File: src/rtl/uart_rx_fifo.sv
// uart_rx_fifo: receive-side circular byte buffer behind uart_receiver.
// Each rising edge of rx_done writes one byte; the consumer reads the head
// over a first-word-fall-through valid/ready port. A sticky flag records
// any frame that was dropped because the buffer was full.
module uart_rx_fifo #(
  parameter int DATA_W = 8,
  parameter int DEPTH  = 16,
  localparam int ADDR_W = $clog2(DEPTH)
) (
  input  logic              clk,
  input  logic              rst,
  input  logic [DATA_W-1:0] rx_data,
  input  logic              rx_done,
  input  logic              rd_ready,
  input  logic              ovf_clr,
  output logic              rd_valid,
  output logic [DATA_W-1:0] rd_data,
  output logic [ADDR_W:0]   count,
  output logic              full,
  output logic              empty,
  output logic              overflow
);

  localparam logic [ADDR_W:0] FULL_CNT = (ADDR_W + 1)'(DEPTH);

  logic [DATA_W-1:0] r_mem [DEPTH];
  logic [ADDR_W-1:0] r_wr_ptr;
  logic [ADDR_W-1:0] r_rd_ptr;
  logic [ADDR_W:0]   r_count;
  logic              r_rx_done_q;
  logic              r_overflow;

  logic w_push;
  logic w_pop;
  logic w_full;
  logic w_empty;
  logic w_wr_en;

  // A frame is captured once, on the cycle rx_done rises.
  assign w_push  = rx_done & ~r_rx_done_q;
  assign w_full  = (r_count == FULL_CNT);
  assign w_empty = (r_count == '0);
  assign w_pop   = ~w_empty & rd_ready;
  // When full, a push is only accepted if the head leaves in the same cycle.
  assign w_wr_en = w_push & (~w_full | w_pop);

  assign rd_valid = ~w_empty;
  assign rd_data  = w_empty ? '0 : r_mem[r_rd_ptr];
  assign count    = r_count;
  assign full     = w_full;
  assign empty    = w_empty;
  assign overflow = r_overflow;

  // Storage write port.
  // NOTE: the data array has no reset; empty/valid come from r_count, so stale
  // entries are never observable, and leaving it unreset lets it map to RAM.
  always_ff @(posedge clk) begin
    if (w_wr_en) r_mem[r_wr_ptr] <= rx_data;
  end

  // Edge detector for rx_done; held at 1 in reset so a high level at release is ignored.
  // NOTE: sequential state uses non-blocking assignments so every register
  // samples pre-edge values regardless of block ordering.
  always_ff @(posedge clk or posedge rst) begin
    if (rst) r_rx_done_q <= 1'b1;
    else     r_rx_done_q <= rx_done;
  end

  // Pointers wrap naturally because DEPTH is a power of two.
  always_ff @(posedge clk or posedge rst) begin
    if (rst) begin
      r_wr_ptr <= '0;
      r_rd_ptr <= '0;
    end else begin
      if (w_wr_en) r_wr_ptr <= r_wr_ptr + 1'b1;
      if (w_pop)   r_rd_ptr <= r_rd_ptr + 1'b1;
    end
  end

  // Fill level: a simultaneous write and read leave it unchanged.
  always_ff @(posedge clk or posedge rst) begin
    if (rst) begin
      r_count <= '0;
    end else begin
      case ({w_wr_en, w_pop})
        2'b10:   r_count <= r_count + 1'b1;
        2'b01:   r_count <= r_count - 1'b1;
        default: r_count <= r_count;
      endcase
    end
  end

  // Sticky overflow; a new drop in the same cycle as a clear keeps it set.
  always_ff @(posedge clk or posedge rst) begin
    if (rst)                            r_overflow <= 1'b0;
    else if (w_push & w_full & ~w_pop)  r_overflow <= 1'b1;
    else if (ovf_clr)                   r_overflow <= 1'b0;
  end

endmodule

File: config.mk
export PLATFORM = ihp-sg13g2
export DESIGN_NAME = uart_rx_fifo
export DESIGN_NICKNAME = d
export VERILOG_FILES = /design/src/rtl/uart_rx_fifo.sv
export SDC_FILE = /design/constraint.sdc
export NUM_CORES = 1
export LEC_CHECK = 0
export BUFFER_PORTS_ARGS = -buffer_cell sg13g2_buf_2
export CAP_MARGIN = 10
export CORE_UTILIZATION = 50
export DETAILED_ROUTE_END_ITERATION = 10
export GPL_TIMING_DRIVEN = 0
export HOLD_SLACK_MARGIN = 0.06
export PLACE_DENSITY = 0.69
export RECOVER_POWER = 100
export SETUP_SLACK_MARGIN = 0.15
export SLEW_MARGIN = 20
export SYNTH_ARGS = -nofsm -noshare
export SYNTH_HDL_FRONTEND = slang
export SYNTH_SLANG_ARGS = --single-unit
File: constraint.sdc
create_clock -name clk -period 1.4 [get_ports clk]
set_clock_uncertainty 0.15 [all_clocks]
set_input_delay 0.21 -clock clk [delete_from_list [all_inputs] [get_ports clk]]
set_output_delay 0.21 -clock clk [all_outputs]
set_load 0.02 [all_outputs]
After elaboration in Yosys (flattened, before gate mapping)
Memory sizes are Yosys's and may differ from the RTL's.
Cells that the tools add are included.
- register bits: 15
- RAM bits: 128
- bits of input ports: 13
- word-level logic and storage cells: 32
- memories: 1
- memories (name ; depth ; bits a word ; read ports ; clocked after Yosys merged registers in ; write ports ; RTL line ; source):
    r_mem ; 16 ; 8 ; 1 ; 0 ; 1 ; 26 ; logic [DATA_W-1:0] r_mem [DEPTH];
- add/sub/neg operators: 4
- eq/ne operators: 3
- mux-type cells: 6
- bitwise operators: 10
- reduce and logical (&&, ||, !) cells: 3
- operators by type and width (cell ; count):
    5-bit one-hot mux with 2 select lines ; 1
    4-bit by 1-bit adder with 4-bit output (second input constant) ; 2
    8-bit 2-to-1 mux ; 1
    5-bit by 1-bit adder with 5-bit output (second input constant) ; 1
    1-bit bitwise AND ; 5
    5-bit == test (second input constant) ; 1
    5-bit zero test ; 1
    5-bit by 1-bit subtractor with 5-bit output (second input constant) ; 1
    1-bit 2-to-1 mux ; 4
    1-bit inverter ; 4
    2-bit nonzero test ; 2
    2-bit by 1-bit == test with 1-bit output (second input constant) ; 1
    2-bit == test (second input constant) ; 1
    1-bit OR ; 1

Logic depth before layout (Yosys ltp)
Gate-level depths: netlist (run 1).
- depth after elaboration: 7
- depth in mapped cells: 7

Worst setup path after synthesis (run 1)
No wires, ideal clock.
- kind: reg-to-output
- start: register r_count[2] (netlist: count[2])
- end: output port rd_data[6]
- data arrival time: 1.047 ns
- data required time: 1.040 ns
- slack: -0.007 ns
- cell stages (with the launch flop): 7
- path buffers: 1
- path through: dfrbpq_1 > buf_8 > nor4_2 > and2_1 > inv_1 > o21ai_1 > a21oi_1
- word-level cells in the longest chain between the ends: 2
- ends and longest elaborated chain (element ; RTL line ; source):
    from (decl) ; 29 ; logic [ADDR_W:0] r_count;
    from (signal assigned) ; 86 ; 2'b10: r_count <= r_count + 1'b1;
    from (signal assigned) ; 87 ; 2'b01: r_count <= r_count - 1'b1;
    from (signal assigned) ; 88 ; default: r_count <= r_count;
    5-bit zero test ; 42 ; assign w_empty = (r_count == '0);
    named net empty ; 20 ; output logic empty,
    8-bit 2-to-1 mux ; 48 ; assign rd_data = w_empty ? '0 : r_mem[r_rd_ptr];
    to (decl) ; 17 ; output logic [DATA_W-1:0] rd_data,
The timed path passes the listed nets, and every way through them passes these cells.

Final worst setup path (run 1)
- start: register r_rd_ptr[1]
- end: output port rd_data[1]
- word-level cells in the longest chain between the ends: 2
- ends and longest elaborated chain (element ; RTL line ; source):
    from (decl) ; 28 ; logic [ADDR_W-1:0] r_rd_ptr;
    from (signal assigned) ; 76 ; if (w_pop) r_rd_ptr <= r_rd_ptr + 1'b1;
    memory read 16 x 8 bit ; - ;
    8-bit 2-to-1 mux ; 48 ;
Every way passes these cells.

==> results of run 1 <==
==> cell type report <==
cell class	count	area (um2)	share of cell area [%]
sequential	143	7014	42.42
multi-input combinational	274	4824	29.17
clock buffer	49	1504	9.096
timing repair buffer	82	1285	7.768
tie	128	929.0	5.618
buffer	55	865.5	5.234
clock inverter	15	81.65	0.4937
inverter	5	32.66	0.1975
==> logic make-up (layout without fill, tap and decap cells) <==
group / Yosys count / count (layout)
buffers and inverters: 60 / 206
muxes: 169 / 169
other: 1 / 128
xor gates and xnor gates: 10 / 10
and+or+nand+nor: 59 / 59
DFF: 143 / 143
AOI/OAI and AO/OA: 36 / 36
==> cell usage in the layout, fill, tap and decap left out, types with 8 or more instances in the layout <==
cell / Yosys / routed
a21oi_2: 2 / 10
buf_1: 26 / 57
tiehi: 1 / 128
buf_2: 6 / 11
buf_16: 0 / 23
nand2b_1: 8 / 8
buf_8: 2 / 77
mux4_1: 32 / 32
xnor2_1: 8 / 8
nand3_1: 13 / 13
mux2_1: 137 / 137
dfrbpq_1: 143 / 138
inv_1: 5 / 19
o21ai_1: 16 / 16
dlygate4sd3_1: 0 / 11
==> state kept, by name, indices dropped and copies added, names as in the netlist <==
signal / flops
r_rd_ptr: 4
r_wr_ptr: 4
r_mem: 128
r_rx_done_q: 1
overflow: 1
count: 5
==> report_power, final <==
part           internal [uW]  switching (uW)
clock                   3420            1450
combinational           3730            2220
sequential              7980             587
total                  15100            4260
==> path summary, 6_finish.rpt <==
check	to	start	slack, ns
worst max-delay path	rd_data[1]	r_rd_ptr[1]	-0.41
min in group asynchronous	r_rd_ptr[3]	rst	0.13
worst max register to register	r_mem[13][0]	count[1]	-0.17
worst min register to register	r_mem[2][2]	r_mem[2][2]	0.16
max in group asynchronous	count[2]	rst	0.90
worst min-delay path	count[2]	rx_done	0.11
==> timing repair <==
action	4_1_cts	5_1_grt
pin swaps	8	8
resized for setup	88	14
hold endpoints to repair	56	0
gates cloned	0	0
setup buffers	15	10
hold buffers	11	0
setup endpoints to repair	145	148
==> stage by stage <==
step                instance area, um2  util, %  worst slack [ns]  setup TNS (ns)
CTS                              16430    67.53           -0.4547          -6.393
detailed placement               13840    56.91           -0.7429          -21.43
global route                     16540    67.98           -0.5014          -30.55
floorplan                        13470        -            0.1128               0
global placement                 13660    56.16           -0.1596          -1.397
finish                           16540    67.98           -0.4145          -17.48
==> metal layers <==
| layer | GRT usage, % | up-vias |
|---|---|---|
| Metal1 | - | 2292 |
| Metal3 | 13.12 | 96 |
| Metal2 | 20.35 | 1938 |
| Metal4 | 0.3014 | 0 |
| Metal5 | 0 | - |
==> worst min-delay path, stage by stage <==
cell	delay, ns
buf_1	0.07
and2_1	0.13
nor3_1	0.06
a21oi_2	0.07
xnor2_1	0.05
==> results.toml, run 1 <==
[timing]
finalHoldViolCount = 0
drv_fanout = 1
postLayoutSetupSlackWorst_ns = -0.4145
fmax_mhz = 551.1
post-route-period-util_pct = 129.6
fin_hold_ws_ns = 0.1091
timing_max_transition_violations_final = 0
rsz0062_at_grt = "true"
relSlewSlack_pct = 90.00
setup_violations = 141
worst_slew_pin_slew_ns = 0.2507
fin_crit_ns = 1.815

[yosys]
synth_seq_cells = 143
synth.distinct_cells = 30
yosysWarnings = 1
yosys-top-cells-count = "dfrbpq_1 (143), mux2_1 (137), mux4_1 (32)"
synthCells = 478
synth_most_common_cell = "dfrbpq_1"
syn_area_um2 = 12410
synth-xor-area-share_pct = 1.170
netlist.area_leader.share_pct = 56.46
synth_ff_type = "dfrbpq_1"
synth-compound-area-share_pct = 2.822
ys_seq_area_share_pct = 56.46
yosys-mux-area-fraction_pct = 29.86
synth_simple_gate_area_share_pct = 4.607
avgSynthCellArea_um2 = 25.96
synth_comb_area_leader = "multiplexers"
synth_top_area_cell = "dfrbpq_1"
synthTopCellsByArea = "dfrbpq_1 (56%), mux2_1 (20%), mux4_1 (9.8%)"

[grt]
grt_pass1_vias = 4682
grt_first_pass_wirelength_mm = 33.74
antenna_found_initial = 0
grt-ovfl-total = 0
grt_usage_pct = 8.252
grt_max_degree = 17

[setup_path]
cp-end-kind = "output pin"
r2r_cells = 10
cp.depth = 8
required_ns = 1.04
crit_fanout = 4
cp_top_family = "multiplexers"
cp_common_cell = "buf_8"
criticalPathCategory = "reg2out"
critPathArrivalTime_ns = 1.45
crit_slowest_cell = "mux4_1"
cpPeakStageDelay_ns = 0.23
start_kind = "flip-flop"
path_cells = "buf_8 -> buf_16 -> buf_1 -> mux4_1 -> mux2_1 -> o21ai_1 -> a21oi_2 -> buf_8"
worst-path-buf-inv = 4

[drt]
drt-metal2-wl_mm = 11.93
vias = 4326
via_per_inst = 5.760
post-route-drc-count = 0
wl_mm = 22.15
highest_layer = "Metal4"
routedWlPerCell_um = 29.49
drt_iter0_drc = 225
wl_metal4_um = 649
firstDrtPassIters = 4
route.metal3.wl_mm = 9.564
postRouteAntennaNets = 0

[clock_tree]
cts.sink_count = 143
max-clock-path-buffers = 3
clockRootBuffer = "buf_8"
clk_pin_slew_ns = 0.03
cts_tree = "built"
cts_inserted_buffers = 49
h-tree-depth = 5
clkLatencyLatePin_ns = 0.37

[floorplan]
rows = 41
dieArea_um2 = 37070
die_h_um = 192.5
io_pins = 30
coreArea_um2 = 24330
num_tap_cells = 0
initial_utilization_pct = 51.00
die_w_um = 192.5

[power]
leakage_uw = 0.6429
vdd_drop_max_v = 0.02207
p_per_area_nw_per_um2 = 1172
power_uw = 19390

[run]
cap_violations = 0

[hold_path]
min_path_type = "in2reg"
holdPathStages = 5

[finish]
antennaDiodeCount = 0
stdcell_count = 751
nFillCells = 1041
layout.nets = 751
area_growth_pct = 33.28
drive_gt1_share_pct = 18.38

[place]
placed_cells = 651
hpwl_mm = 15.35
gp_congestion = 0.4601
io_buffers = 21

[status]
status = "finished, violations left"
violations = "max-fanout violations, negative setup slack"
Note: power is estimated with default switching activity, not from simulation.
==> run 2, diff against run 1 <==
--- a/config.mk
+++ b/config.mk
@@ -8,10 +8,11 @@
 export BUFFER_PORTS_ARGS = -buffer_cell sg13g2_buf_2
 export CAP_MARGIN = 10
 export CORE_UTILIZATION = 50
+export CTS_CLUSTER_DIAMETER = 40
 export DETAILED_ROUTE_END_ITERATION = 10
 export GPL_TIMING_DRIVEN = 0
 export HOLD_SLACK_MARGIN = 0.06
-export PLACE_DENSITY = 0.69
+export PLACE_DENSITY = 0.74
 export RECOVER_POWER = 100
 export SETUP_SLACK_MARGIN = 0.15
 export SLEW_MARGIN = 20
==> run 2 against run 1 <==
Compared with the run above:
- the flow still finishes with violations (max-fanout violations, negative setup slack)
- worst hold slack improved by 0.018 ns
- final area increased by 1.0%
- count of clock-buffer cells in the layout did not move
- sequential power barely moved
- global-route usage rose by 0.46 points
- largest power group unchanged
- highest routed layer is now Metal5
- largest cell class unchanged
- final cell count grew 0.93%
- clock power increased by 0.8%
- via count increased by 4.4%
- flip-flop and latch count unchanged
- routed wire length increased by 4.9%
- critical path depth stayed put
==> results.toml, run 2 (synthesized netlist as in run 1, its figures left out) <==
[status]
status = "finished, violations left"
violations = "max-fanout violations, negative setup slack"

[timing]
timing_max_transition_violations_final = 0
postLayoutSetupSlackWorst_ns = -0.4264
worst_slew_pin_slew_ns = 0.2764
post-route-period-util_pct = 130.5
setup_tns_ns = -26.23
fin_crit_ns = 1.826
rsz0062_at_grt = "true"
setup_violations = 146
relSlewSlack_pct = 88.98
drv_fanout = 1
fmax_mhz = 547.5
finalHoldViolCount = 0

[floorplan]
die_w_um = 192.5
initial_utilization_pct = 51.00
dieArea_um2 = 37070
num_tap_cells = 0
rows = 41
die_h_um = 192.5
io_pins = 30
coreArea_um2 = 24330

[power]
leakage_uw = 0.6381
vdd_drop_max_v = 0.01074
p_per_area_nw_per_um2 = 1176

[drt]
drt-metal2-wl_mm = 12.90
route.metal3.wl_mm = 9.881
post-route-drc-count = 0
wl_metal4_um = 443
firstDrtPassIters = 5
wl_mm = 23.23
routedWlPerCell_um = 30.65
vias = 4515
postRouteAntennaNets = 0
drt_iter0_drc = 247
via_per_inst = 5.956

[clock_tree]
cts_tree = "built"
clockRootBuffer = "buf_8"
clkLatencyLatePin_ns = 0.37
cts_inserted_buffers = 49
cts.sink_count = 143
clk_pin_slew_ns = 0.02
max-clock-path-buffers = 3
h-tree-depth = 5

[finish]
layout.nets = 758
drive_gt1_share_pct = 19.26
final_cell_mix = "mux2_1 (137), dfrbpq_1 (137), tiehi (128), buf_8 (82), buf_1 (59)"
antennaDiodeCount = 0
largest_register_ff_count = 128
top_register = "r_mem"
area_growth_pct = 34.63
design_area_um2 = 16700
stdcell_count = 758

[hold_path]
hold_path_startpoint = "rx_done"
min_path_type = "in2reg"
hold_path_end = "count[2]"
holdPathStages = 5

[setup_path]
critPathArrivalTime_ns = 1.47
start_kind = "flip-flop"
reg2reg_from = "count[3]"
path_cells = "buf_8 -> buf_16 -> buf_16 -> mux4_1 -> mux2_1 -> o21ai_1 -> a21oi_2 -> buf_8"
criticalPathCategory = "reg2out"
regToRegSetupSlack_ns = -0.23
cpPeakStageDelay_ns = 0.23
r2r_cells = 11
cp-end-kind = "output pin"
cp_top_family = "multiplexers"
worstReg2RegEnd = "r_mem[15][0]"
required_ns = 1.04
crit_fanout = 8
worst-path-buf-inv = 4
crit_slowest_cell = "mux4_1"

[place]
placed_cells = 651
hpwl_mm = 15.51
io_buffers = 21
place_area_um2 = 13840
gp_congestion = 0.4668

[grt]
grt-ovfl-total = 0
grt_pass1_vias = 4798
antenna_found_initial = 0
grt_usage_pct = 8.714
grt_max_degree = 17
grt_first_pass_wirelength_mm = 35.63

[run]
cap_violations = 0
[run 2: final cells by class]
cell class / instances / area (um2)
clock buffer: 49 / 1504
clock inverter: 15 / 81.65
inverter: 5 / 32.66
buffer: 55 / 925.3
timing repair buffer: 89 / 1383
multi-input combinational: 274 / 4832
sequential: 143 / 7016
fill: 1010 / 7622
tie: 128 / 929.0
[run 2: where the power goes]
group	total, uW	internal [uW]	switching, uW
combinational	6160	3840	2320
sequential	8570	7980	587
clock	4910	3420	1500
[run 2: what timing repair did]
action,CTS,global route
endpoints found under the setup margin,146,151
endpoints found under the hold margin,56,0
hold buffers,11,0
setup buffers,23,9
gates cloned,0,0
gates resized for setup,94,17
pin swaps,9,13
[run 2: worst min-delay path, delay by kind of cell]
| family | cells | cell delay, ns |
|---|---|---|
| buffers and inverters | 1 | 0.06 |
| XOR/XNOR | 1 | 0.06 |
| AO/OA/AOI/OAI | 1 | 0.07 |
| AND/OR/NAND/NOR | 2 | 0.20 |
[run 2: metal layers]
metal	global-route usage [%]	share of wire, %	vias to the layer above
Metal3	13.49	43	105
Metal1	-	-	2313
Metal5	0	0.052	-
Metal4	0.09643	1.9	3
Metal2	22.18	56	2094
[run 2: worst max path at each step]
| stage | slack (ns) | startpoint | endpoint | cells past startpoint |
|---|---|---|---|---|
| global route | -0.54 | r_rd_ptr[1] | rd_data[0] | 8 |
| floorplan | 0.11 | count[3] | r_mem[15][0] | 7 |
| global placement | -0.15 | r_rd_ptr[2] | rd_data[0] | 7 |
| detailed placement | -0.76 | r_rd_ptr[0] | rd_data[2] | 8 |
| CTS | -0.48 | r_rd_ptr[1] | rd_data[0] | 8 |
| finish | -0.43 | r_rd_ptr[1] | rd_data[0] | 8 |
[run 2: per-stage QoR]
stage | util, % | hold slack, ns | setup slack (ns) | total power [uW]
after global placement | 56.16 | 0.1557 | -0.1456 | 13220
after floorplan | - | 0.1108 | 0.1128 | 12200
after CTS | 68.09 | 0.06422 | -0.4801 | 19480
after detailed placement | 56.91 | 0.1578 | -0.7579 | 13510
after global routing | 68.67 | 0.1244 | -0.5436 | 20360
final | 68.67 | 0.1268 | -0.4264 | 19640
